The PDK used here is ASAP7 with modified .lib files: the timing, capacitance and power values were changed, while the .lef, .gds and wire RC files are unchanged. All results below are for the modified .lib, and differ from what the original PDK gives.

===== src/rtl/key_pkg.sv =====
// Shared types and constants for the multi-key scan controller and its event queue.
package key_pkg;

    // 10 ms of stable level at 100 MHz
    localparam int unsigned DEBOUNCE_CYC_100M = 1000000;

    // Widest key index supported (NUM_KEYS up to 8)
    localparam int KEY_IDX_W = 3;

    localparam logic [1:0] SCAN     = 2'd0;
    localparam logic [1:0] DEBOUNCE = 2'd1;
    localparam logic [1:0] COMMIT   = 2'd2;

    typedef enum logic [1:0] {
        ST_SCAN     = SCAN,
        ST_DEBOUNCE = DEBOUNCE,
        ST_COMMIT   = COMMIT
    } scan_state_e;

    typedef struct packed {
        logic [KEY_IDX_W-1:0] key;
        logic                 press;
    } key_evt_t;

endpackage


===== src/rtl/key_evt_fifo.sv =====
// Synchronous event FIFO with registered head; push and pop may occur together,
// including when full.
module key_evt_fifo
    import key_pkg::*;
#(
    parameter int DEPTH = 4
) (
    input  logic     clk,
    input  logic     rst_n,
    input  logic     push,
    input  key_evt_t push_data,
    input  logic     ready,
    output logic     valid,
    output key_evt_t head,
    output logic     full
);

    localparam int PW = (DEPTH > 1) ? $clog2(DEPTH) : 1;

    key_evt_t      mem [DEPTH];
    logic [PW-1:0] rd_ptr;
    logic [PW-1:0] wr_ptr;
    logic [PW:0]   count;

    logic          pop;
    logic          do_push;
    logic [PW-1:0] rd_next;
    logic [PW:0]   count_after_pop;

    assign full            = (count == (PW+1)'(DEPTH));
    assign pop             = valid && ready;
    assign do_push         = push && (!full || pop);
    assign rd_next         = pop ? rd_ptr + 1'b1 : rd_ptr;
    assign count_after_pop = count - (PW+1)'(pop);

    // NOTE: storage carries no reset; occupancy is tracked by count, so stale
    // entries are never presented and resetting the array would only cost logic.
    always_ff @(posedge clk) begin
        if (do_push) begin
            mem[wr_ptr] <= push_data;
        end
    end

    always_ff @(posedge clk) begin
        if (!rst_n) begin
            rd_ptr <= '0;
            wr_ptr <= '0;
            count  <= '0;
            valid  <= 1'b0;
            head   <= '0;
        end else begin
            rd_ptr <= rd_next;
            if (do_push) begin
                wr_ptr <= wr_ptr + 1'b1;
            end
            count <= count_after_pop + (PW+1)'(do_push);
            valid <= (count_after_pop != '0) || do_push;
            // Head comes from storage unless the queue drains and the new push becomes head
            if (count_after_pop == '0) begin
                if (do_push) begin
                    head <= push_data;
                end
            end else begin
                head <= mem[rd_next];
            end
        end
    end

endmodule


===== src/rtl/key_scan_ctrl.sv =====
// Round-robin multi-key debouncer sharing one timer, with a queued event output.
// Define KEY_SCAN_RELEASE_EN to queue release edges as well as presses.
module key_scan_ctrl
    import key_pkg::*;
#(
    parameter int NUM_KEYS     = 4,
    parameter int DEBOUNCE_CYC = DEBOUNCE_CYC_100M,
    parameter int FIFO_DEPTH   = 4
) (
    input  logic                        clk_100M,
    input  logic                        rst,
    input  logic [NUM_KEYS-1:0]         key_in,
    output logic                        evt_valid,
    input  logic                        evt_ready,
    output logic [$clog2(NUM_KEYS)-1:0] evt_key,
    output logic                        evt_press,
    output logic [NUM_KEYS-1:0]         key_state,
    output logic                        busy
);

    localparam int IDX_W = $clog2(NUM_KEYS);
    localparam int TMR_W = (DEBOUNCE_CYC > 1) ? $clog2(DEBOUNCE_CYC) : 1;

    logic [NUM_KEYS-1:0] sync_meta;
    logic [NUM_KEYS-1:0] sync;
    logic [NUM_KEYS-1:0] stable;
    logic [1:0]          state;
    logic [IDX_W-1:0]    ptr;
    logic [IDX_W-1:0]    idx;
    logic [TMR_W-1:0]    timer;

    logic                found;
    logic [IDX_W-1:0]    found_idx;
    logic                want_push;
    logic                can_commit;
    logic                push;
    logic                pop;
    logic                fifo_full;
    key_evt_t            push_evt;
    key_evt_t            head;
    logic                head_unused;

    function automatic logic [IDX_W-1:0] rr_idx(input logic [IDX_W-1:0] base,
                                                 input int unsigned     off);
        int unsigned sum;
        sum = 32'(base) + off;
        if (sum >= unsigned'(NUM_KEYS)) begin
            sum = sum - unsigned'(NUM_KEYS);
        end
        return IDX_W'(sum);
    endfunction

    // NOTE: every always_comb output gets a default before any branch so no latch
    // is inferred; combinational code uses blocking '=', clocked code uses '<='.
    always_comb begin
        found     = 1'b0;
        found_idx = ptr;
        for (int k = 0; k < NUM_KEYS; k++) begin
            if (!found && (sync[rr_idx(ptr, k)] != stable[rr_idx(ptr, k)])) begin
                found     = 1'b1;
                found_idx = rr_idx(ptr, k);
            end
        end
    end

`ifdef KEY_SCAN_RELEASE_EN
    assign want_push = 1'b1;
`else
    // Releases only update key_state, so they never wait on the queue
    assign want_push = ~stable[idx];
`endif

    assign pop            = evt_valid && evt_ready;
    assign can_commit     = !want_push || !fifo_full || pop;
    assign push           = (state == COMMIT) && want_push && can_commit;
    assign push_evt.key   = KEY_IDX_W'(idx);
    assign push_evt.press = ~stable[idx];

    always_ff @(posedge clk_100M) begin
        if (!rst) begin
            sync_meta <= '0;
            sync      <= '0;
            stable    <= '0;
            state     <= SCAN;
            ptr       <= '0;
            idx       <= '0;
            timer     <= '0;
        end else begin
            sync_meta <= key_in;
            sync      <= sync_meta;
            case (state)
                SCAN: begin
                    if (found) begin
                        idx   <= found_idx;
                        timer <= '0;
                        state <= DEBOUNCE;
                    end
                end
                DEBOUNCE: begin
                    if (sync[idx] == stable[idx]) begin
                        ptr   <= rr_idx(idx, 1);
                        state <= SCAN;
                    end else if (timer == TMR_W'(DEBOUNCE_CYC - 1)) begin
                        state <= COMMIT;
                    end else begin
                        timer <= timer + 1'b1;
                    end
                end
                COMMIT: begin
                    if (can_commit) begin
                        stable[idx] <= ~stable[idx];
                        ptr         <= rr_idx(idx, 1);
                        state       <= SCAN;
                    end
                end
                default: state <= SCAN;
            endcase
        end
    end

    key_evt_fifo #(
        .DEPTH (FIFO_DEPTH)
    ) u_fifo (
        .clk       (clk_100M),
        .rst_n     (rst),
        .push      (push),
        .push_data (push_evt),
        .ready     (evt_ready),
        .valid     (evt_valid),
        .head      (head),
        .full      (fifo_full)
    );

    assign evt_key     = head.key[IDX_W-1:0];
`ifdef KEY_SCAN_RELEASE_EN
    assign evt_press   = head.press;
`else
    assign evt_press   = 1'b1;
`endif
    // Upper index bits and, without release events, the press bit go unread
    assign head_unused = ^{head.key, head.press};

    assign key_state = stable;
    assign busy      = (state == DEBOUNCE) || (state == COMMIT);

endmodule


===== config.mk =====
export PLATFORM = asap7
export DESIGN_NAME = key_scan_ctrl
export DESIGN_NICKNAME = d
export VERILOG_FILES = /design/src/rtl/key_pkg.sv /design/src/rtl/key_evt_fifo.sv /design/src/rtl/key_scan_ctrl.sv
export SDC_FILE = /design/constraint.sdc
export NUM_CORES = 1
export LEC_CHECK = 0
export ABC_AREA = 1
export BUFFER_PORTS_ARGS = -buffer_cell BUFx4_ASAP7_75t_R
export CORE_ASPECT_RATIO = 0.8
export CORE_MARGIN = 1
export CORE_UTILIZATION = 50
export CORNER = WC
export DETAILED_ROUTE_END_ITERATION = 8
export PLACE_DENSITY = 0.71
export SYNTH_ARGS = -nofsm -noshare
export SYNTH_HDL_FRONTEND = slang
export SYNTH_HIERARCHICAL = 1
export SYNTH_MINIMUM_KEEP_SIZE = 0
export SYNTH_SLANG_ARGS = --single-unit
export TNS_END_PERCENT = 20
export WC_NLDM_LIB_FILES = /design/modified/asap7sc7p5t_AO_RVT_SS_nldm_211120.lib /design/modified/asap7sc7p5t_INVBUF_RVT_SS_nldm_220122.lib /design/modified/asap7sc7p5t_OA_RVT_SS_nldm_211120.lib /design/modified/asap7sc7p5t_SIMPLE_RVT_SS_nldm_211120.lib /design/modified/asap7sc7p5t_SEQ_RVT_SS_nldm_220123.lib

===== constraint.sdc =====
# times in ps, capacitances in fF
create_clock -name clk_100M -period 687 [get_ports clk_100M]
set_input_delay 103.05 -clock clk_100M [delete_from_list [all_inputs] [get_ports clk_100M]]
set_output_delay 103.05 -clock clk_100M [all_outputs]
set_load 5 [all_outputs]

===== asap7_excerpts/config.mk =====
# Excerpt of asap7/config.mk
# A value set with ?= is a default, which the design's own settings replace.
export DONT_USE_CELLS          = *x1p*_ASAP7* *xp*_ASAP7*
export DONT_USE_CELLS          += SDF* ICG*
export IO_PLACER_H             ?= M4
export IO_PLACER_V             ?= M5
export MIN_ROUTING_LAYER       ?= M2
export MIN_CLK_ROUTING_LAYER   ?= M4
export MAX_ROUTING_LAYER       ?= M7

===== asap7_excerpts/tech.lef =====
# Excerpt of asap7/lef/asap7_tech_1x_201209.lef
LAYER M2
  TYPE ROUTING ;
  DIRECTION HORIZONTAL ;
  WIDTH 0.018 ;
  PITCH 0.045 0.036 ;
END M2
LAYER M3
  TYPE ROUTING ;
  DIRECTION VERTICAL ;
  PITCH 0.036 ;
  WIDTH 0.018 ;
END M3
LAYER M4
  TYPE ROUTING ;
  DIRECTION HORIZONTAL ;
  PITCH 0.048 ;
  WIDTH 0.024 ;
END M4
LAYER M5
  TYPE ROUTING ;
  DIRECTION VERTICAL ;
  PITCH 0.048 ;
  WIDTH 0.024 ;
END M5
LAYER M6
  TYPE ROUTING ;
  DIRECTION HORIZONTAL ;
  PITCH 0.064 ;
  WIDTH 0.032 ;
END M6
LAYER M7
  TYPE ROUTING ;
  DIRECTION VERTICAL ;
  PITCH 0.064 ;
  WIDTH 0.032 ;
  TYPE ROUTING ;
  DIRECTION VERTICAL ;
END M7
# Excerpt of asap7/lef/asap7sc7p5t_28_R_1x_220121a.lef
SITE asap7sc7p5t
  CLASS CORE ;
  SIZE 0.054 BY 0.270 ;
END asap7sc7p5t

===== asap7_excerpts/setRC.tcl =====
# Excerpt of asap7/setRC.tcl
# Resistance in kohm and capacitance in fF, per um of wire. Final timing uses extracted values instead.
set_layer_rc -layer M2 -resistance 4.62311E-02 -capacitance 1.84542E-01
set_layer_rc -layer M3 -resistance 3.63251E-02 -capacitance 1.53955E-01
set_layer_rc -layer M4 -resistance 2.03083E-02 -capacitance 1.89434E-01
set_layer_rc -layer M5 -resistance 1.93005E-02 -capacitance 1.71593E-01
set_layer_rc -layer M6 -resistance 1.18619E-02 -capacitance 1.76146E-01
set_layer_rc -layer M7 -resistance 1.25311E-02 -capacitance 1.47030E-01
set_wire_rc -signal -resistance 3.23151E-02 -capacitance 1.73323E-01
set_wire_rc -clock -resistance 5.13971E-02 -capacitance 1.44549E-01

===== asap7_excerpts/modified/cells.lib =====
/* modified .lib (not the original values) */
/* Excerpt of the modified library that the flow read. It holds, for a selection of cell families,
   the type with the most instances after synthesis of the first run. Some cells of the worst setup
   path after layout of the first run are included. Some of that path's arcs have their delay table,
   with only the index points near the path's slews and loads. Where several tables fit an arc's
   edges, the slowest sets its delay; tables that set no delay on this path are left out. Further
   tables are examples, with their first few index points only. All files have the units and
   conditions of the first. Other cells, attributes and tables are omitted. */
/* /design/modified/asap7sc7p5t_AO_RVT_SS_nldm_211120.lib (modified) */
library (asap7sc7p5t_AO_RVT_SS_nldm_211120) {
  delay_model : table_lookup;
  capacitive_load_unit (1,ff);
  leakage_power_unit : "1pW";
  time_unit : "1ps";
  voltage_unit : "1V";
  nom_voltage : 0.63;
  lu_table_template (delay_template_7x7_x1) {
    variable_1 : input_net_transition;
    variable_2 : total_output_net_capacitance;
  }
  cell (AOI21x1_ASAP7_75t_R) {
    area : 0.11664;
    leakage_power () {
      value : 1248.05;
    }
    pin (Y) {
      direction : output;
      function : "(!A1 * !B) + (!A2 * !B)";
      timing () {
        related_pin : "B";
        timing_sense : negative_unate;
        timing_type : combinational;
        when : "(A1 * !A2)";
        cell_rise (delay_template_7x7_x1) {
          index_1 ("20, 40");
          index_2 ("1.44, 2.88");
          values ( \
            "20.0778, 27.8103", \
            "25.1964, 33.0225" \
          );
        }
      }
    }
    pin (A1) {
      direction : input;
      capacitance : 1.28681;
    }
    pin (A2) {
      direction : input;
      capacitance : 1.10669;
    }
    pin (B) {
      direction : input;
      capacitance : 1.33294;
    }
  }
}
/* /design/modified/asap7sc7p5t_INVBUF_RVT_SS_nldm_220122.lib (modified) */
library (asap7sc7p5t_INVBUF_RVT_SS_nldm_211120) {
  lu_table_template (delay_template_7x7_x1) {
    variable_1 : input_net_transition;
    variable_2 : total_output_net_capacitance;
  }
  cell (BUFx2_ASAP7_75t_R) {
    area : 0.0729;
    leakage_power () {
      value : 754.36;
    }
    pin (Y) {
      direction : output;
      function : "A";
    }
    pin (A) {
      direction : input;
      capacitance : 0.653385;
    }
  }
  cell (BUFx3_ASAP7_75t_R) {
    area : 0.08748;
    pin (Y) {
      direction : output;
      function : "A";
      timing () {
        related_pin : "A";
        timing_sense : positive_unate;
        timing_type : combinational;
        cell_fall (delay_template_7x7_x1) {
          index_1 ("80, 160");
          index_2 ("11.52, 23.04");
          values ( \
            "78.2587, 100.217", \
            "95.7066, 118" \
          );
        }
      }
    }
    pin (A) {
      direction : input;
      capacitance : 0.758142;
    }
  }
  cell (INVx1_ASAP7_75t_R) {
    area : 0.04374;
    leakage_power () {
      value : 275.792;
    }
    pin (Y) {
      direction : output;
      function : "!A";
      timing () {
        related_pin : "A";
        timing_sense : negative_unate;
        timing_type : combinational;
        cell_rise (delay_template_7x7_x1) {
          index_1 ("5, 10, 20");
          index_2 ("0.72, 1.44");
          values ( \
            "10.9296, 16.0856", \
            "12.8761, 18.0676", \
            "16.731, 22.0317" \
          );
        }
      }
    }
    pin (A) {
      direction : input;
      capacitance : 0.775546;
    }
  }
}
/* /design/modified/asap7sc7p5t_OA_RVT_SS_nldm_211120.lib (modified) */
library (asap7sc7p5t_OA_RVT_SS_nldm_211120) {
  lu_table_template (delay_template_7x7_x1) {
    variable_1 : input_net_transition;
    variable_2 : total_output_net_capacitance;
  }
  power_lut_template (power_template_7x7_x1) {
    variable_1 : input_transition_time;
    variable_2 : total_output_net_capacitance;
  }
  cell (OAI21x1_ASAP7_75t_R) {
    area : 0.11664;
    leakage_power () {
      value : 1641.92;
    }
    pin (Y) {
      direction : output;
      function : "(!A1 * !A2) + (!B)";
      timing () {
        related_pin : "B";
        timing_sense : negative_unate;
        timing_type : combinational;
        when : "(!A1 * A2)";
        cell_fall (delay_template_7x7_x1) {
          index_1 ("40, 80");
          index_2 ("0.72, 1.44, 2.88");
          values ( \
            "18.2667, 22.0132, 28.3095", \
            "23.9812, 29.1925, 37.5927" \
          );
        }
      }
      internal_power () {
        related_pin : "B";
        when : "(!A1 * A2)";
        rise_power (power_template_7x7_x1) {
          index_1 ("5, 10, 20");
          index_2 ("0.72, 1.44");
          values ( \
            "0.322788, 0.326827", \
            "0.317051, 0.321081", \
            "0.309313, 0.314742" \
          );
        }
      }
    }
    pin (A1) {
      direction : input;
      capacitance : 0.945981;
    }
    pin (A2) {
      direction : input;
      capacitance : 0.804418;
    }
    pin (B) {
      direction : input;
      capacitance : 1.07416;
    }
  }
}
/* /design/modified/asap7sc7p5t_SIMPLE_RVT_SS_nldm_211120.lib (modified) */
library (asap7sc7p5t_SIMPLE_RVT_SS_nldm_211120) {
  lu_table_template (delay_template_7x7_x1) {
    variable_1 : input_net_transition;
    variable_2 : total_output_net_capacitance;
  }
  power_lut_template (power_template_7x7_x1) {
    variable_1 : input_transition_time;
    variable_2 : total_output_net_capacitance;
  }
  cell (AND2x2_ASAP7_75t_R) {
    area : 0.08748;
    leakage_power () {
      value : 1061.48;
    }
    pin (Y) {
      direction : output;
      function : "(A * B)";
      timing () {
        related_pin : "B";
        timing_sense : positive_unate;
        timing_type : combinational;
        cell_fall (delay_template_7x7_x1) {
          index_1 ("20, 40");
          index_2 ("1.44, 2.88");
          values ( \
            "46.5179, 53.005", \
            "56.4555, 62.8238" \
          );
        }
      }
    }
    pin (A) {
      direction : input;
      capacitance : 0.487771;
    }
    pin (B) {
      direction : input;
      capacitance : 0.534523;
    }
  }
  cell (NAND2x1_ASAP7_75t_R) {
    area : 0.08748;
    leakage_power () {
      value : 530.348;
    }
    pin (Y) {
      direction : output;
      function : "(!A) + (!B)";
      timing () {
        related_pin : "B";
        timing_sense : negative_unate;
        timing_type : combinational;
        cell_rise (delay_template_7x7_x1) {
          index_1 ("80, 160");
          index_2 ("0.72, 1.44, 2.88, 5.76");
          values ( \
            "31.6963, 40.4916, 54.2043, 74.9678", \
            "42.5101, 54.668, 73.6793, 102.16" \
          );
        }
      }
      internal_power () {
        related_pin : "B";
        rise_power (power_template_7x7_x1) {
          index_1 ("5, 10, 20");
          index_2 ("0.72, 1.44, 2.88");
          values ( \
            "0.174962, 0.180435, 0.184416", \
            "0.167777, 0.174629, 0.179375", \
            "0.162197, 0.165893, 0.172812" \
          );
        }
      }
    }
    pin (A) {
      direction : input;
      capacitance : 0.869405;
    }
    pin (B) {
      direction : input;
      capacitance : 0.868977;
    }
  }
  cell (NOR2x1_ASAP7_75t_R) {
    area : 0.08748;
    leakage_power () {
      value : 933.246;
    }
    pin (Y) {
      direction : output;
      function : "(!A * !B)";
      timing () {
        related_pin : "A";
        timing_sense : negative_unate;
        timing_type : combinational;
        cell_rise (delay_template_7x7_x1) {
          index_1 ("5, 10");
          index_2 ("0.72, 1.44");
          values ( \
            "16.4547, 21.9419", \
            "18.3806, 23.9085" \
          );
        }
      }
    }
    pin (A) {
      direction : input;
      capacitance : 0.940205;
    }
    pin (B) {
      direction : input;
      capacitance : 0.955654;
    }
  }
  cell (OR3x1_ASAP7_75t_R) {
    area : 0.08748;
    leakage_power () {
      value : 480.696;
    }
    pin (Y) {
      direction : output;
      function : "(A) + (B) + (C)";
      timing () {
        related_pin : "A";
        timing_sense : positive_unate;
        timing_type : combinational;
        cell_rise (delay_template_7x7_x1) {
          index_1 ("5, 10");
          index_2 ("0.72, 1.44");
          values ( \
            "20.0208, 25.0928", \
            "21.8358, 26.9328" \
          );
        }
      }
    }
    pin (A) {
      direction : input;
      capacitance : 0.648031;
    }
    pin (B) {
      direction : input;
      capacitance : 0.602866;
    }
    pin (C) {
      direction : input;
      capacitance : 0.60348;
    }
  }
  cell (TIEHIx1_ASAP7_75t_R) {
    area : 0.04374;
    leakage_power () {
      value : 0.857675;
    }
    pin (H) {
      direction : output;
      function : "1";
    }
  }
  cell (XNOR2x1_ASAP7_75t_R) {
    area : 0.17496;
    pin (Y) {
      direction : output;
      function : "(A * B) + (!A * !B)";
      timing () {
        related_pin : "A";
        timing_sense : negative_unate;
        timing_type : combinational;
        when : "!B";
        cell_fall (delay_template_7x7_x1) {
          index_1 ("20, 40, 80");
          index_2 ("1.44, 2.88, 5.76, 11.52");
          values ( \
            "17.4276, 23.7298, 36.0258, 60.0314", \
            "21.2471, 28.3845, 40.8605, 65.0669", \
            "27.0268, 35.7345, 50.0503, 74.9324" \
          );
        }
      }
    }
    pin (A) {
      direction : input;
      capacitance : 1.47669;
    }
    pin (B) {
      direction : input;
      capacitance : 1.48604;
    }
  }
  cell (XOR2x2_ASAP7_75t_R) {
    area : 0.16038;
    leakage_power () {
      value : 1678.68;
    }
    pin (Y) {
      direction : output;
      function : "(A * !B) + (!A * B)";
    }
    pin (A) {
      direction : input;
      capacitance : 0.89809;
    }
    pin (B) {
      direction : input;
      capacitance : 0.955225;
    }
  }
}
/* /design/modified/asap7sc7p5t_SEQ_RVT_SS_nldm_220123.lib (modified) */
library (asap7sc7p5t_SEQ_RVT_SS_nldm_220123) {
  lu_table_template (delay_template_7x7) {
    variable_1 : input_net_transition;
    variable_2 : total_output_net_capacitance;
  }
  power_lut_template (passive_power_template_7x1) {
    variable_1 : input_transition_time;
  }
  cell (DFFHQNx1_ASAP7_75t_R) {
    area : 0.2916;
    leakage_power () {
      value : 1668.57;
    }
    pin (QN) {
      direction : output;
      function : "IQN";
    }
    pin (CLK) {
      direction : input;
      capacitance : 0.513634;
      internal_power () {
        when : "(!D * !QN)";
        fall_power (passive_power_template_7x1) {
          index_1 ("5, 10");
          values ( \
            "0.437763, 0.435723" \
          );
        }
      }
    }
    pin (D) {
      direction : input;
      capacitance : 0.603435;
    }
    ff (IQN,IQNN) {
      clocked_on : "CLK";
      next_state : "!D";
    }
  }
  cell (DFFHQNx2_ASAP7_75t_R) {
    area : 0.30618;
    pin (QN) {
      direction : output;
      function : "IQN";
      timing () {
        related_pin : "CLK";
        timing_sense : non_unate;
        timing_type : rising_edge;
        cell_fall (delay_template_7x7) {
          index_1 ("40, 80");
          index_2 ("2.88, 5.76, 11.52");
          values ( \
            "163.036, 185.065, 216.551", \
            "178.94, 200.968, 232.455" \
          );
        }
      }
    }
    pin (CLK) {
      direction : input;
      capacitance : 0.515396;
    }
    pin (D) {
      direction : input;
      capacitance : 0.603842;
    }
    ff (IQN,IQNN) {
      clocked_on : "CLK";
      next_state : "!D";
    }
  }
}

(results with the modified .lib)
After elaboration in Yosys (flattened, before gate mapping) --
Memory sizes are Yosys's and may differ from the RTL's. Index checks and enable logic that the tools add are counted.
Word-level totals: bits in registers 48, bits in writable memories 12, input port bits 7, output and inout bits 9, word-level logic and storage cells 135, memories kept 1
Cells by class: add/subtract/negate cells 14, $lt $le $gt $ge 11, eq/ne operators 16, multiplexer cells 53, bitwise logic cells 1, reductions and logical operators 27
Memory list:
- u_fifo.mem | depth 4, width 3, read ports 1, clocked after memory_dff 0, wr ports 1, RTL line key_evt_fifo.sv:20 | key_evt_t mem [DEPTH];
Operators by type and width (number):
- two-way mux 20 bit | 3
- one-hot mux 20 bit (2 select lines) | 1
- two-way mux 2 bit | 16
- adder 20 x 1 -> 20 bit, second input constant | 1
- binary-select mux 1 bit (select 2 bit) | 10
- equality test 20 bit, second input constant | 1
- two-way mux 1 bit | 17
- less-than comparator 2 x 3 -> 1 bit, second input constant | 5
- >= comparator 3 bit, second input constant | 4
- != test 2 bit, second input constant | 5
- subtractor 2 x 1 -> 2 bit, second input constant | 5
- logical AND 1 bit | 8
- adder 2 x 1 -> 3 bit, second input constant | 2
- adder 2 x 2 -> 3 bit, second input constant | 2
- two-way mux 3 bit | 2
- one-hot mux 2 bit (3 select lines) | 1
- AND reduction 3 bit | 2
- logical OR 1 bit | 5
- adder 2 x 1 -> 2 bit, second input constant | 2
- bitwise mux 4 bit | 1
- zero test 1 bit | 4
- != test 1 bit | 4
- one-hot mux 2 bit (2 select lines) | 1
- AND reduction 2 bit | 2
- other kinds (17) | 18

Depth between registers and ports, before layout --
Gate-level depths: netlist of the first run.
depth in word-level cells 17, gate-level depth with buffers 12, gate-level depth less buffers 12

Cells and area by module --
Netlist of the first run, hierarchy kept.
By module, submodules not included:
- key_scan_ctrl | instances 1, cells an instance 420, area an instance 48.362 sq um, sequential area each 11.081 sq um
- key_evt_fifo | instances 1, cells an instance 177, area an instance 22.774 sq um, sequential area each 8.165 sq um

Worst setup path before layout of the first run --
OpenSTA, ideal clock, no wires.
path type register to register, start register idx[0], end register u_fifo.wr_ptr[0], library setup time 44.6 ps, arrival time 676.3 ps, data required time 642.4 ps, path slack -33.9 ps, stages on the path, launching flop included 12, path buffers 0, period minus slack after synthesis 720.9 ps, cells stage by stage DFFHQNx1 > INVx3 > NAND2x1 > AO21x1 > NAND2x2 > INVx2 > AO21x1 > NOR2x1 > INVx1 > AOI21x1 > NAND2x2 > AND3x2
Between the ends: cells in the longest elaborated chain, start to end 6, elaborated cells between the ends (all ways) 8, those cells by class mux (2); bitwise (1); reduce/logical (5)
RTL lines:
- from (decl) | RTL line key_scan_ctrl.sv:29 | logic [IDX_W-1:0] idx;
- from (signal assigned) | RTL line key_scan_ctrl.sv:94 | idx <= found_idx;
- binary-select mux 1 bit (select 2 bit) | RTL line key_scan_ctrl.sv:70 | assign want_push = ~stable[idx];
- two-way mux 1 bit (implied by the code) | RTL line key_scan_ctrl.sv:70
- inverter 1 bit | RTL line key_scan_ctrl.sv:70
- via want_push | RTL line key_scan_ctrl.sv:34 | logic want_push;
- logical AND 1 bit (2 in a row) | RTL line key_scan_ctrl.sv:75 | assign push = (state == COMMIT) && want_push && can_commit;
- via push | RTL line key_scan_ctrl.sv:36 | logic push;
- logical AND 1 bit | RTL line key_evt_fifo.sv:32 | assign do_push = push && (!full || pop);
- to (signal assigned) | RTL line key_evt_fifo.sv:54 | wr_ptr <= wr_ptr + 1'b1;
- to (decl) | RTL line key_evt_fifo.sv:22 | logic [PW-1:0] wr_ptr;
The timed path passes the listed nets, and every way through them passes these cells. The select of a mux whose other input is x is not followed. A chain may end at the register's enable or synchronous reset.

Worst setup path in the final report of the first run --
start register ptr[0], end register timer[2]
Between the ends: cells in the longest elaborated chain, start to end 17, elaborated cells between the ends (all ways) 47, those cells by class add/sub (7); order compare (4); eq/ne (5); mux (24); reduce/logical (7)
RTL lines:
- from (decl) | RTL line key_scan_ctrl.sv:28 | logic [IDX_W-1:0] ptr;
- from (signal assigned) | RTL line key_scan_ctrl.sv:101 | ptr <= rr_idx(idx, 1);
- from (signal assigned) | RTL line key_scan_ctrl.sv:112 | ptr <= rr_idx(idx, 1);
- branches (longest 14 deep; another with adder 2 x 1 -> 3 bit)
- two-way mux 1 bit * | RTL line key_scan_ctrl.sv:59 | if (!found && (sync[rr_idx(ptr, k)] != stable[rr_idx(ptr, k)])) begin
- != test 2 bit (no source line) *
- AND reduction 4 bit (no source line) *
- to (signal assigned) | RTL line key_scan_ctrl.sv:106 | timer <= timer + 1'b1;
- to (decl) | RTL line key_scan_ctrl.sv:30 | logic [TMR_W-1:0] timer;
Mark *: on every way between the ends. The select of a mux whose other input is x is not followed.

Use of the excerpt's cells after synthesis of the first run --
Cells by type:
- NAND2x1 | number 78, area 6.823 sq um
- OAI21x1 | number 77, area 8.981 sq um
- INVx1 | number 77, area 3.368 sq um
- NOR2x1 | number 73, area 6.386 sq um
- DFFHQNx1 | number 66, area 19.246 sq um
- AOI21x1 | number 58, area 6.765 sq um
- OR3x1 | number 17, area 1.487 sq um
- BUFx2 | number 13, area 0.948 sq um
- XOR2x2 | number 9, area 1.443 sq um
- AND2x2 | number 4, area 0.350 sq um
- BUFx3 | number 4, area 0.350 sq um
- XNOR2x1 | number 1, area 0.175 sq um
- TIEHIx1 | number 1, area 0.044 sq um
- other types (23) | number 119, area 14.770 sq um
- all cells | number 597, area 71.136 sq um

Worst setup path after layout of the first run, arc by arc --
Extracted parasitics: loads include the wires, and delays are computed at the effective capacitance, not at the whole load.
Launch: path type register to register, launch clock arrival 106.1 ps
Arc by arc:
- DFFHQNx2 | timing arc CLK -> QN, edge in and out rise -> fall, wire delay to the input 0.0 ps, input transition 57.3 ps, load 6.15 fF, cell delay 193.9 ps, output arrival 300.0 ps
- BUFx3 | timing arc A -> Y, edge in and out fall -> fall, wire delay to the input 0.1 ps, input transition 99.4 ps, load 17.37 fF, cell delay 91.7 ps, output arrival 391.9 ps
- NAND2x1 | timing arc B -> Y, edge in and out fall -> rise, wire delay to the input 2.5 ps, input transition 82.7 ps, load 2.03 fF, cell delay 46.6 ps, output arrival 441.0 ps
- OAI21x1 | timing arc B -> Y, edge in and out rise -> fall, wire delay to the input 0.1 ps, input transition 54.1 ps, load 1.90 fF, cell delay 26.8 ps, output arrival 467.9 ps
- AND2x2 | timing arc B -> Y, edge in and out fall -> fall, wire delay to the input 0.1 ps, input transition 33.7 ps, load 1.37 fF, cell delay 53.0 ps, output arrival 520.9 ps
- AOI21x1 | timing arc B -> Y, edge in and out fall -> rise, wire delay to the input 0.1 ps, input transition 22.8 ps, load 2.65 fF, cell delay 27.2 ps, output arrival 548.3 ps
- XNOR2x1 | timing arc A -> Y, edge in and out rise -> fall, wire delay to the input 0.2 ps, input transition 43.2 ps, load 3.81 fF, cell delay 32.7 ps, output arrival 581.2 ps
- OAI21x1 | timing arc A1 -> Y, edge in and out fall -> rise, wire delay to the input 0.7 ps, input transition 46.3 ps, load 2.97 fF, cell delay 36.1 ps, output arrival 618.0 ps
- BUFx5 | timing arc A -> Y, edge in and out rise -> rise, wire delay to the input 0.2 ps, input transition 50.3 ps, load 17.75 fF, cell delay 74.6 ps, output arrival 692.8 ps
- NAND3x1 | timing arc A -> Y, edge in and out rise -> fall, wire delay to the input 4.3 ps, input transition 73.6 ps, load 1.34 fF, cell delay 27.6 ps, output arrival 724.7 ps
- AOI21x1 | timing arc A2 -> Y, edge in and out fall -> rise, wire delay to the input 0.1 ps, input transition 33.6 ps, load 0.74 fF, cell delay 18.0 ps, output arrival 742.9 ps
At the end point: arrival time 742.9 ps, data required time 763.6 ps, path slack 20.7 ps

(results with the modified .lib)
==> results of run 1 <==
[cells in the final DEF (no fill, tap or decap), types with 10 or more instances in the layout]
cell,n
NAND2x1_ASAP7_75t_R,72
INVx1_ASAP7_75t_R,69
NOR2x1_ASAP7_75t_R,67
OAI21x1_ASAP7_75t_R,65
AOI21x1_ASAP7_75t_R,56
DFFHQNx1_ASAP7_75t_R,54
NAND3x1_ASAP7_75t_R,28
AO21x1_ASAP7_75t_R,21
BUFx4_ASAP7_75t_R,19
OR3x1_ASAP7_75t_R,17
OA21x2_ASAP7_75t_R,13
BUFx2_ASAP7_75t_R,10
[stage by stage]
stage / cell area, um^2 / worst slack (ps) / util, % / power [W]
2_1_floorplan: 64.34 / 4.226 / - / 0.0003165
3_3_place_gp: 67.33 / 39.95 / 53.34 / 0.0003421
3_5_place_dp: 67.33 / 35.74 / 53.34 / 0.0003445
4_1_cts: 68.04 / 21.74 / 53.90 / 0.0003842
5_1_grt: 68.12 / 0.5800 / 53.96 / 0.0003986
6_report: 68.12 / 20.69 / 53.96 / 0.0003830
[what timing repair did]
item | CTS | global route
endpoints found under the hold margin | 0 | 0
setup buffers | 0 | 1
endpoints found under the setup margin | 0 | 5
[routing by layer]
layer	global-route usage, %	vias to the layer above
M1	-	1804
M2	21.29	2388
M3	15.57	155
M4	1.527	26
M5	1.347	0
M6	0	0
M7	0	-
[area by class of cell]
type / count / area [um^2]
tap: 74 / 2.158
fill: 694 / 58.12
clock inverter: 3 / 0.2041
multi-input combinational: 388 / 42.24
clock buffer: 5 / 0.5103
timing repair buffer: 31 / 2.858
sequential: 56 / 16.36
inverter: 80 / 3.747
tie: 1 / 0.04374
[how the worst min path moves through the flow]
stage / slack, ps / depth (start not counted) / to
4_1_cts: 16 / 3 / sync_meta[3]
3_3_place_gp: 108 / 1 / sync[1]
5_1_grt: 15 / 3 / sync_meta[3]
3_5_place_dp: 109 / 1 / sync[0]
6_report: 19 / 3 / sync_meta[1]
2_1_floorplan: 104 / 2 / sync_meta[0]
[sequential cells by signal, summed over array words and instances (netlist names)]
name / flops
u_fifo/wr_ptr: 2
timer: 20
idx: 2
state: 2
u_fifo/head: 2
ptr: 2
key_state: 4
sync_meta: 4
sync: 4
u_fifo/count: 3
u_fifo/rd_ptr: 2
u_fifo/mem: 8
u_fifo/valid: 1
[worst min-delay path, stage by stage]
cell and delay (ps):
BUFx4_ASAP7_75t_R 39, NAND2x1_ASAP7_75t_R 16, INVx1_ASAP7_75t_R 12
[report_power, final]
| part | switching (W) | internal, W |
|---|---|---|
| Sequential | 0.0000109 | 0.0000872 |
| Clock | 0.0000281 | 0.0000135 |
| Combinational | 0.000155 | 0.0000878 |
| Total | 0.000194 | 0.000189 |
==> results_dict.tcl, run 1 <==
set metrics [dict create \
    vias_after_detailed_routing 4373 \
    clock-skew-final_ps 10.33 \
    worst_hold_path_type "input port to register" \
    wire_length_of_the_first_global_routing_pass_um 1925 \
    cts_inserted_buffers 5 \
    worst_r2r_startpoint "ptr[0]" \
    crit_buf_inv 2 \
    highest-signal-layer "M5" \
    dr_wl_m3_um 534 \
    global_route_usage_over_all_layers_pct 8.171 \
    max-vdd-ir-drop_mv 2.631 \
    clock.fmax_mhz 1501 \
    path_clk_slew_ps 57 \
    r2r_end "timer[2]" \
    clock_latency_ps 110 \
    finalWorstPathRequiredPeriod_ps 666.3 \
    gp_congestion 0.5657 \
    cp_cell_sequence "BUFx3 > NAND2x1 > OAI21x1 > AND2x2 > AOI21x1 > XNOR2x1 > OAI21x1 > BUFx5 > NAND3x1 > AOI21x1" \
    hold_slack_ps 18.63 \
    routedLengthm2_um 534 \
    critical_path_source_type "register" \
    critical-path-slowest-cell "DFFHQNx2_ASAP7_75t_R" \
    port_buffers 14 \
    cp_top_family "flip-flops" \
    post_cts.resized_instances 0 \
    worst-slew-pin-transition_ps 194.7 \
    grt_pass1_vias 4155 \
    post-route-period-util_pct 96.99 \
    via_per_inst 6.854 \
    worst_ep_arrival_time_ps 743 \
    wire_per_inst_um 1.803 \
    wirelength_um 1150 \
    m4_wirelength_um 57 \
    status "completed" \
    globalRouteOverflowTotal 0 \
    num_io_pins 16 \
    grt_start_max_net_pins 22 \
    worstPathMaxFanout 16 \
    syn-cell-area_um2 64.37 \
    static-leakage-power_nw 463.8 \
    maxCapViolations 0 \
    synth.avg_cell_area_um2 0.1177 \
    drc 0 \
    dieArea_um2 178.4 \
    tritoncts_num_sinks 56 \
    floorplan.initialDensity_pct 50.99 \
    finalNonFillerCells 638 \
    cts.htree.levels 2 \
    core_region_area_um2 126.2 \
    antennaDiodeCount 0 \
    detailedRoute.firstIterationViolations 75 \
    synthCells 547 \
    final_nets 570 \
    die_width_um 14.69 \
    reg2reg_depth 10 \
    critical_path_endpoint "timer[2]" \
    slew_headroom_pct 39.14 \
    antenna_violating_nets_post_route 0 \
    tritoncts "done" \
    worst_ep_required_time_ps 764 \
    critPathMaxStageDelay_ps 194 \
    detailedRoute.firstPassIterationCount 3 \
    launch_point_of_the_worst_hold_path "key_in[1]" \
    clockRootBuffer "BUFx4_ASAP7_75t_R" \
    r2r_slack_ps 21 \
    drive_gt1_share_pct 17.20 \
    post-place-cells 629 \
    std_cell_rows 37 \
    die_ht_um 12.15 \
    hold_viol 0 \
    holdBufCountCts 0 \
    tns_ps 0 \
    power.density_cell_area_nw_per_um2 5622 \
    cts-root-to-sink-buffers 2 \
    ys.warnings.count 33 \
    criticalPathCategory "register to register" \
    crit_cells 10 \
    syn2layout_area_growth_pct 5.821 \
    final-setup-viol-count 0 \
    detailedPlacementHpwl_um 899.2 \
    rsz0062_at_grt "false" \
    end_kind "register" \
    crit_path_start "ptr[0]" \
    report.final.slew_viol_count 0 \
]
Power figures use the tool's default switching activity.
==> run 2: changes to the inputs <==
Settings changed: ABC_AREA 1 to unset, BUFFER_PORTS_ARGS -buffer_cell BUFx4_ASAP7_75t_R to -buffer_cell BUFx2_ASAP7_75t_R, SLEW_MARGIN set to 20.
(results with the modified .lib)
==> run 2 against run 1 <==
Against the previous run:
- worst hold slack got worse by 0.43 ps
- sequential power down 4.0%
- area after synthesis down 28%
- total power is 39% lower
- register-to-register slack lost 5 ps
- maximum frequency shrank 0.81%
- critical endpoint is now u_fifo/count[1]
- highest routed layer unchanged
==> results_dict.tcl, run 2 <==
set metrics [dict create \
    cts_inserted_buffers 5 \
    number_of_setup_buffers_added_after_cts 0 \
    reg2reg_depth 12 \
    cts-root-to-sink-buffers 2 \
    max-vdd-ir-drop_mv 2.267 \
    cp_cell_sequence "AND2x4 > AND2x2 > INVx1 > AO21x1 > OR3x1 > AND3x2 > AND2x4 > INVx2 > AND3x1 > AO21x1 > XNOR2x2 > AND2x2" \
    crit_cells 12 \
    launch_point_of_the_worst_hold_path "key_in[1]" \
    syn-cell-area_um2 46.06 \
    die_ht_um 10.58 \
    wirelength_um 705 \
    worstPathMaxFanout 6 \
    report.final.slew_viol_count 0 \
    finalNonFillerCells 426 \
    slew_headroom_pct 45.86 \
    critical-path-slowest-cell "DFFHQNx1_ASAP7_75t_R" \
    worst_hold_path_type "input port to register" \
    detailedRoute.firstPassIterationCount 3 \
    critical_path_source_type "register" \
    detailedRoute.firstIterationViolations 65 \
    report.power.total_w 0.0002333 \
    detailedPlacementHpwl_um 520.9 \
    m4_wirelength_um 46 \
    crit_path_start "u_fifo/count[0]" \
    hold_viol 0 \
    drive_gt1_share_pct 41.48 \
    clock.fmax_mhz 1489 \
    global_route_usage_over_all_layers_pct 6.536 \
    finalWorstPathRequiredPeriod_ps 671.8 \
    synthCells 356 \
    holdBufCountCts 0 \
    crit_buf_inv 2 \
    synth.avg_cell_area_um2 0.1294 \
    antenna_violating_nets_post_route 0 \
    grt_pass1_vias 2677 \
    clock-skew-final_ps 8.074 \
    clock_latency_ps 105 \
    worst-slew-pin-transition_ps 173.2 \
    ys.warnings.count 33 \
    largest_registers "timer: 20 flops, u_fifo/mem: 8 flops" \
    end_kind "register" \
    worst_ep_required_time_ps 770 \
    critPathMaxStageDelay_ps 149 \
    wire_per_inst_um 1.655 \
    globalRouteOverflowTotal 0 \
    grt_start_max_net_pins 27 \
    routedLengthm2_um 321 \
    worstHoldPathCells 2 \
    std_cell_rows 31 \
    maxCapViolations 0 \
    via_per_inst 7.002 \
    tritoncts "done" \
    antennaDiodeCount 0 \
    rsz0062_at_grt "false" \
    clockRootBuffer "BUFx4_ASAP7_75t_R" \
    dr_wl_m3_um 327 \
    static-leakage-power_nw 373.5 \
    final-setup-viol-count 0 \
    post-place-cells 418 \
    worst_ep_arrival_time_ps 755 \
    final_common_cell "DFFHQNx1_ASAP7_75t_R" \
    wire_length_of_the_first_global_routing_pass_um 1186 \
    status "completed" \
    post_cts.resized_instances 0 \
    max_flop_register "timer" \
    detailed_place.area_um2 47.34 \
    core_region_area_um2 89.49 \
    cp_top_family "simple AND/OR/NAND/NOR gates" \
    final_nets 370 \
    post-route-period-util_pct 97.78 \
    drc 0 \
    layout_common_cells "DFFHQNx1_ASAP7_75t_R (56), INVx1_ASAP7_75t_R (31), BUFx2_ASAP7_75t_R (29)" \
    num_io_pins 16 \
    port_buffers 14 \
    power.density_cell_area_nw_per_um2 4855 \
    path_clk_slew_ps 57 \
    criticalPathCategory "register to register" \
    largest_reg_flops 20 \
    cts.htree.levels 2 \
    dieArea_um2 134.7 \
    tritoncts_num_sinks 56 \
    floorplan.initialDensity_pct 51.47 \
    syn2layout_area_growth_pct 4.337 \
    vias_after_detailed_routing 2983 \
    worst_r2r_startpoint "u_fifo/count[0]" \
    gp_congestion 0.5264 \
    die_width_um 12.73 \
    final_cell_area_um2 48.06 \
]
[run 2: final timing paths]
check / slack (ps) / to
hold / removal: 18 / sync_meta[1]
setup reg to reg: 15 / u_fifo/count[1]
hold reg to reg: 102 / sync[3]
setup / recovery: 15 / u_fifo/count[1]
[run 2: power by group]
group	internal, W	total [W]	switching (W)	leakage (nW)
sequential	0.0000864	0.0000943	0.00000787	80.2
clock	0.0000141	0.0000404	0.0000263	4.37
combinational	0.0000516	0.0000985	0.0000466	289
[run 2: final cells by class]
cell class	instances	area, um^2
clock buffer	6	0.5832
clock inverter	2	0.1312
fill	443	41.44
inverter	36	1.677
multi-input combinational	232	25.12
sequential	56	16.33
tap	62	1.808
tie	1	0.04374
timing repair buffer	31	2.362
[run 2: stage by stage]
step / util (%) / setup TNS (ps) / hold slack (ps) / worst slack [ps]
2_1_floorplan: - / -94.75 / 107.2 / -23.50
3_3_place_gp: 52.90 / 0 / 107.5 / 33.24
3_5_place_dp: 52.90 / 0 / 108.5 / 28.99
4_1_cts: 53.70 / 0 / 15.84 / 19.13
5_1_grt: 53.70 / 0 / 11.76 / 1.855
6_report: 53.70 / 0 / 18.21 / 15.25
[run 2: per-layer routing]
metal  share of wire [%]  global-route usage, %
M6                     0                      0
M5                   1.4                  1.340
M3                    46                  12.07
M4                   6.5                  1.727
M2                    46                  16.62
M7                     0                      0
==> run 3: changes to the inputs <==
--- a/config.mk
+++ b/config.mk
@@ -10,6 +10,5 @@
 export CORE_MARGIN = 1
-export CORE_UTILIZATION = 50
+export CORE_UTILIZATION = 31
 export CORNER = WC
 export DETAILED_ROUTE_END_ITERATION = 8
-export PLACE_DENSITY = 0.71
 export SLEW_MARGIN = 20
@@ -17,4 +16,2 @@
 export SYNTH_HDL_FRONTEND = slang
-export SYNTH_HIERARCHICAL = 1
-export SYNTH_MINIMUM_KEEP_SIZE = 0
 export SYNTH_SLANG_ARGS = --single-unit
==> constraint.sdc (replaced) <==
# times in ps, capacitances in fF
create_clock -name clk_100M -period 687 [get_ports clk_100M]
set_input_delay 34.35 -clock clk_100M [delete_from_list [all_inputs] [get_ports clk_100M]]
set_output_delay 34.35 -clock clk_100M [all_outputs]
set_load 5 [all_outputs]
(results with the modified .lib)
==> run 3 against run 2 <==
Against the previous run:
- final area is 7.1% higher
- area after synthesis grew 3.1%
- worst hold slack worse by 10 ps
- first-iteration DRC count down 14%
- utilization fell by 19 points
- maximum frequency up 2.7%
- critical path depth fell by 5
==> results_dict.tcl, run 3 <==
set metrics [dict create \
    detailedRoute.firstPassIterationCount 4 \
    final_common_cell "DFFHQNx1_ASAP7_75t_R" \
    drive_gt1_share_pct 32.16 \
    synth.top_cells.by_count "DFFHQNx1_ASAP7_75t_R (56), INVx1_ASAP7_75t_R (38), NAND2x1_ASAP7_75t_R (29), AO21x1_ASAP7_75t_R (28)" \
    max_flop_register "timer" \
    synth_seq_area_share_pct 34.39 \
    async_sr_flop_fraction_pct 0 \
    multiInputGateArea_um2 27.80 \
    final-setup-viol-count 0 \
    netlist-cell-type-count 36 \
    synthDominantCellAreaShare_pct 34.39 \
    tns_ps 0 \
    cp_cell_sequence "NOR2x1 > AND5x1 > AND4x1 > BUFx2 > NOR3x1 > NAND2x1 > AND3x1" \
    hold_viol 0 \
    static-leakage-power_nw 355.5 \
    layout_common_cells "DFFHQNx1_ASAP7_75t_R (56), INVx1_ASAP7_75t_R (38), BUFx2_ASAP7_75t_R (34)" \
    gp_congestion 0.5614 \
    antenna_violating_nets_post_route 0 \
    rsz0062_at_grt "false" \
    worst-slew-pin-transition_ps 168.5 \
    cts_inserted_buffers 5 \
    max-vdd-ir-drop_mv 0.9589 \
    p_switching_w 0.00006842 \
    clock_latency_ps 109 \
    port_buffers 14 \
    synth_adder_area_share_pct 0 \
    r2r_slack_ps 33 \
    internal_power_w 0.0001331 \
    netlist_top_cells_area "DFFHQNx1_ASAP7_75t_R (34%), NAND2x1_ASAP7_75t_R (5.3%), AO21x1_ASAP7_75t_R (5.2%)" \
    flops_latches_synth 56 \
    antennaDiodeCount 0 \
    pwr-share-seq_pct 44.2 \
    post_cts.resized_instances 0 \
    end_kind "register" \
    finalWorstPathRequiredPeriod_ps 653.8 \
    post-synth-top-area-cell "DFFHQNx1_ASAP7_75t_R" \
    yosysMostFrequentCell "DFFHQNx1_ASAP7_75t_R" \
    wire_per_inst_um 1.791 \
    synth.avg_cell_area_um2 0.1263 \
    wire_length_of_the_first_global_routing_pass_um 1413 \
    cts.htree.levels 2 \
    globalRouteOverflowTotal 0 \
    via_per_inst 6.927 \
    report.power.total_w 0.0002019 \
    cp_top_family "simple AND/OR/NAND/NOR gates" \
    detailedRoute.firstIterationViolations 56 \
    slew_headroom_pct 47.34 \
    clock-skew-final_ps 8.593 \
    simple_gate_share_of_the_synthesized_area_pct 30.58 \
    launch_point_of_the_worst_hold_path "key_in[0]" \
    critical_path_source_type "register" \
    largest_reg_flops 20 \
    drc 0 \
    crit_buf_inv 1 \
    final_nets 404 \
    clockRootBuffer "BUFx4_ASAP7_75t_R" \
    clockPowerShare_pct 21.4 \
    post-place-cells 461 \
    die_ht_um 13.07 \
    largest_registers "timer: 20 flops, u_fifo.mem: 8 flops" \
    synth-main-ff-cell "DFFHQNx1_ASAP7_75t_R" \
    finalNonFillerCells 478 \
    sw_frac_of_total_pct 33.89 \
    criticalPathCategory "register to register" \
    core_region_area_um2 148.7 \
    worst_ep_required_time_ps 766 \
    grt_pass1_vias 3008 \
    wirelength_um 856 \
    clock.fmax_mhz 1530 \
    sequential_cell_area_um2 16.33 \
    dieArea_um2 207.0 \
    ys.warnings.count 1 \
    largest_family_of_logic_cells_by_synthesized_area "simple AND/OR/NAND/NOR gates" \
    worstPathMaxFanout 9 \
    postSynthNetCount 383 \
    vias_after_detailed_routing 3311 \
    synthCells 376 \
    crit_path_start "timer[16]" \
    tritoncts_num_sinks 56 \
    grt_start_max_net_pins 30 \
    detailed_place.area_um2 50.05 \
    tritoncts "done" \
    std_cell_rows 40 \
    num_io_pins 16 \
    worst_r2r_startpoint "timer[16]" \
    global_route_usage_over_all_layers_pct 5.232 \
    comb_power_share_pct 34.5 \
    die_width_um 15.84 \
    post_synth_xor_area_fraction_pct 3.040 \
    path_clk_slew_ps 60 \
    floorplan.initialDensity_pct 31.93 \
    hold_slack_ps 8.015 \
    critical-path-slowest-cell "DFFHQNx1_ASAP7_75t_R" \
    report.final.slew_viol_count 0 \
    worst_ep_arrival_time_ps 733 \
    post-route-period-util_pct 95.17 \
    n_fill_cell 734 \
    compound_gate_fraction_of_synth_area_pct 24.93 \
    syn2layout_area_growth_pct 8.382 \
    final_cell_area_um2 51.47 \
    detailedPlacementHpwl_um 631.9 \
    worst_hold_path_type "input port to register" \
    status "completed" \
    cts-root-to-sink-buffers 2 \
    critPathMaxStageDelay_ps 170 \
    maxCapViolations 0 \
    syn-cell-area_um2 47.49 \
    power.density_cell_area_nw_per_um2 3923 \
]
[run 3: kinds of logic (layout without fill, tap and decap cells)]
group | Yosys count | after routing
compound gates | 101 | 101
flops | 56 | 56
xor+xnor | 9 | 9
buf+inv | 59 | 81
simple gates | 150 | 150
other cells | 1 | 1
[run 3: worst paths after layout]
check | end | cells after the start
setup / recovery | timer[1] | 7
hold / removal | sync_meta[0] | 4
setup reg to reg | timer[1] | 7
hold reg to reg | sync[3] | 1
[run 3: layout make-up]
class                   instances  area share (%)
clock buffers                   5          0.9915
flip-flops and latches         56           31.73
repair buffers                 34           4.816
inverters                      39           3.343
well taps                      80           4.533
multi-input cells             260           54.02
clock inverters                 3          0.4816
tie cells                       1         0.08499
[run 3: timing repair]
action | CTS | global route
setup buffers | 0 | 0
setup endpoints to repair | 0 | 0
hold buffers | 9 | 0
endpoints found under the hold margin | 8 | 0
[run 3: per-layer routing]
metal  vias up  share of wire [%]  wire length, um  track usage, %
M7           -                  0                0               0
M6           0                  0                0               0
M5           0                1.9               16           1.349
M4          17                5.7               49           1.079
M3         128                 45              385           9.542
M2        1822                 47              405           13.55
M1        1344                  -                -               -
[run 3: through the flow]
stage | setup WS, ps | util (%)
after floorplan | 76.02 | -
after global placement | 54.06 | 33.66
after detailed placement | 48.71 | 33.66
after CTS | 33.39 | 34.61
after global routing | 8.379 | 34.61
final | 33.20 | 34.61
[run 3: power by group through the flow]
stage | logic (W) | clock network [W] | registers, W
floorplan | 0.0000636 | 0 | 0.0000922
finish | 0.0000696 | 0.0000431 | 0.0000892
detailed placement | 0.0000689 | 0 | 0.0000924
global route | 0.0000729 | 0.0000456 | 0.0000896
global placement | 0.0000684 | 0 | 0.0000925
CTS | 0.0000699 | 0.0000437 | 0.0000892
[run 3: worst min-delay path, stage by stage]
cell                delay, ps
BUFx2_ASAP7_75t_R          27
BUFx2_ASAP7_75t_R          32
BUFx2_ASAP7_75t_R          31
AND2x2_ASAP7_75t_R         38
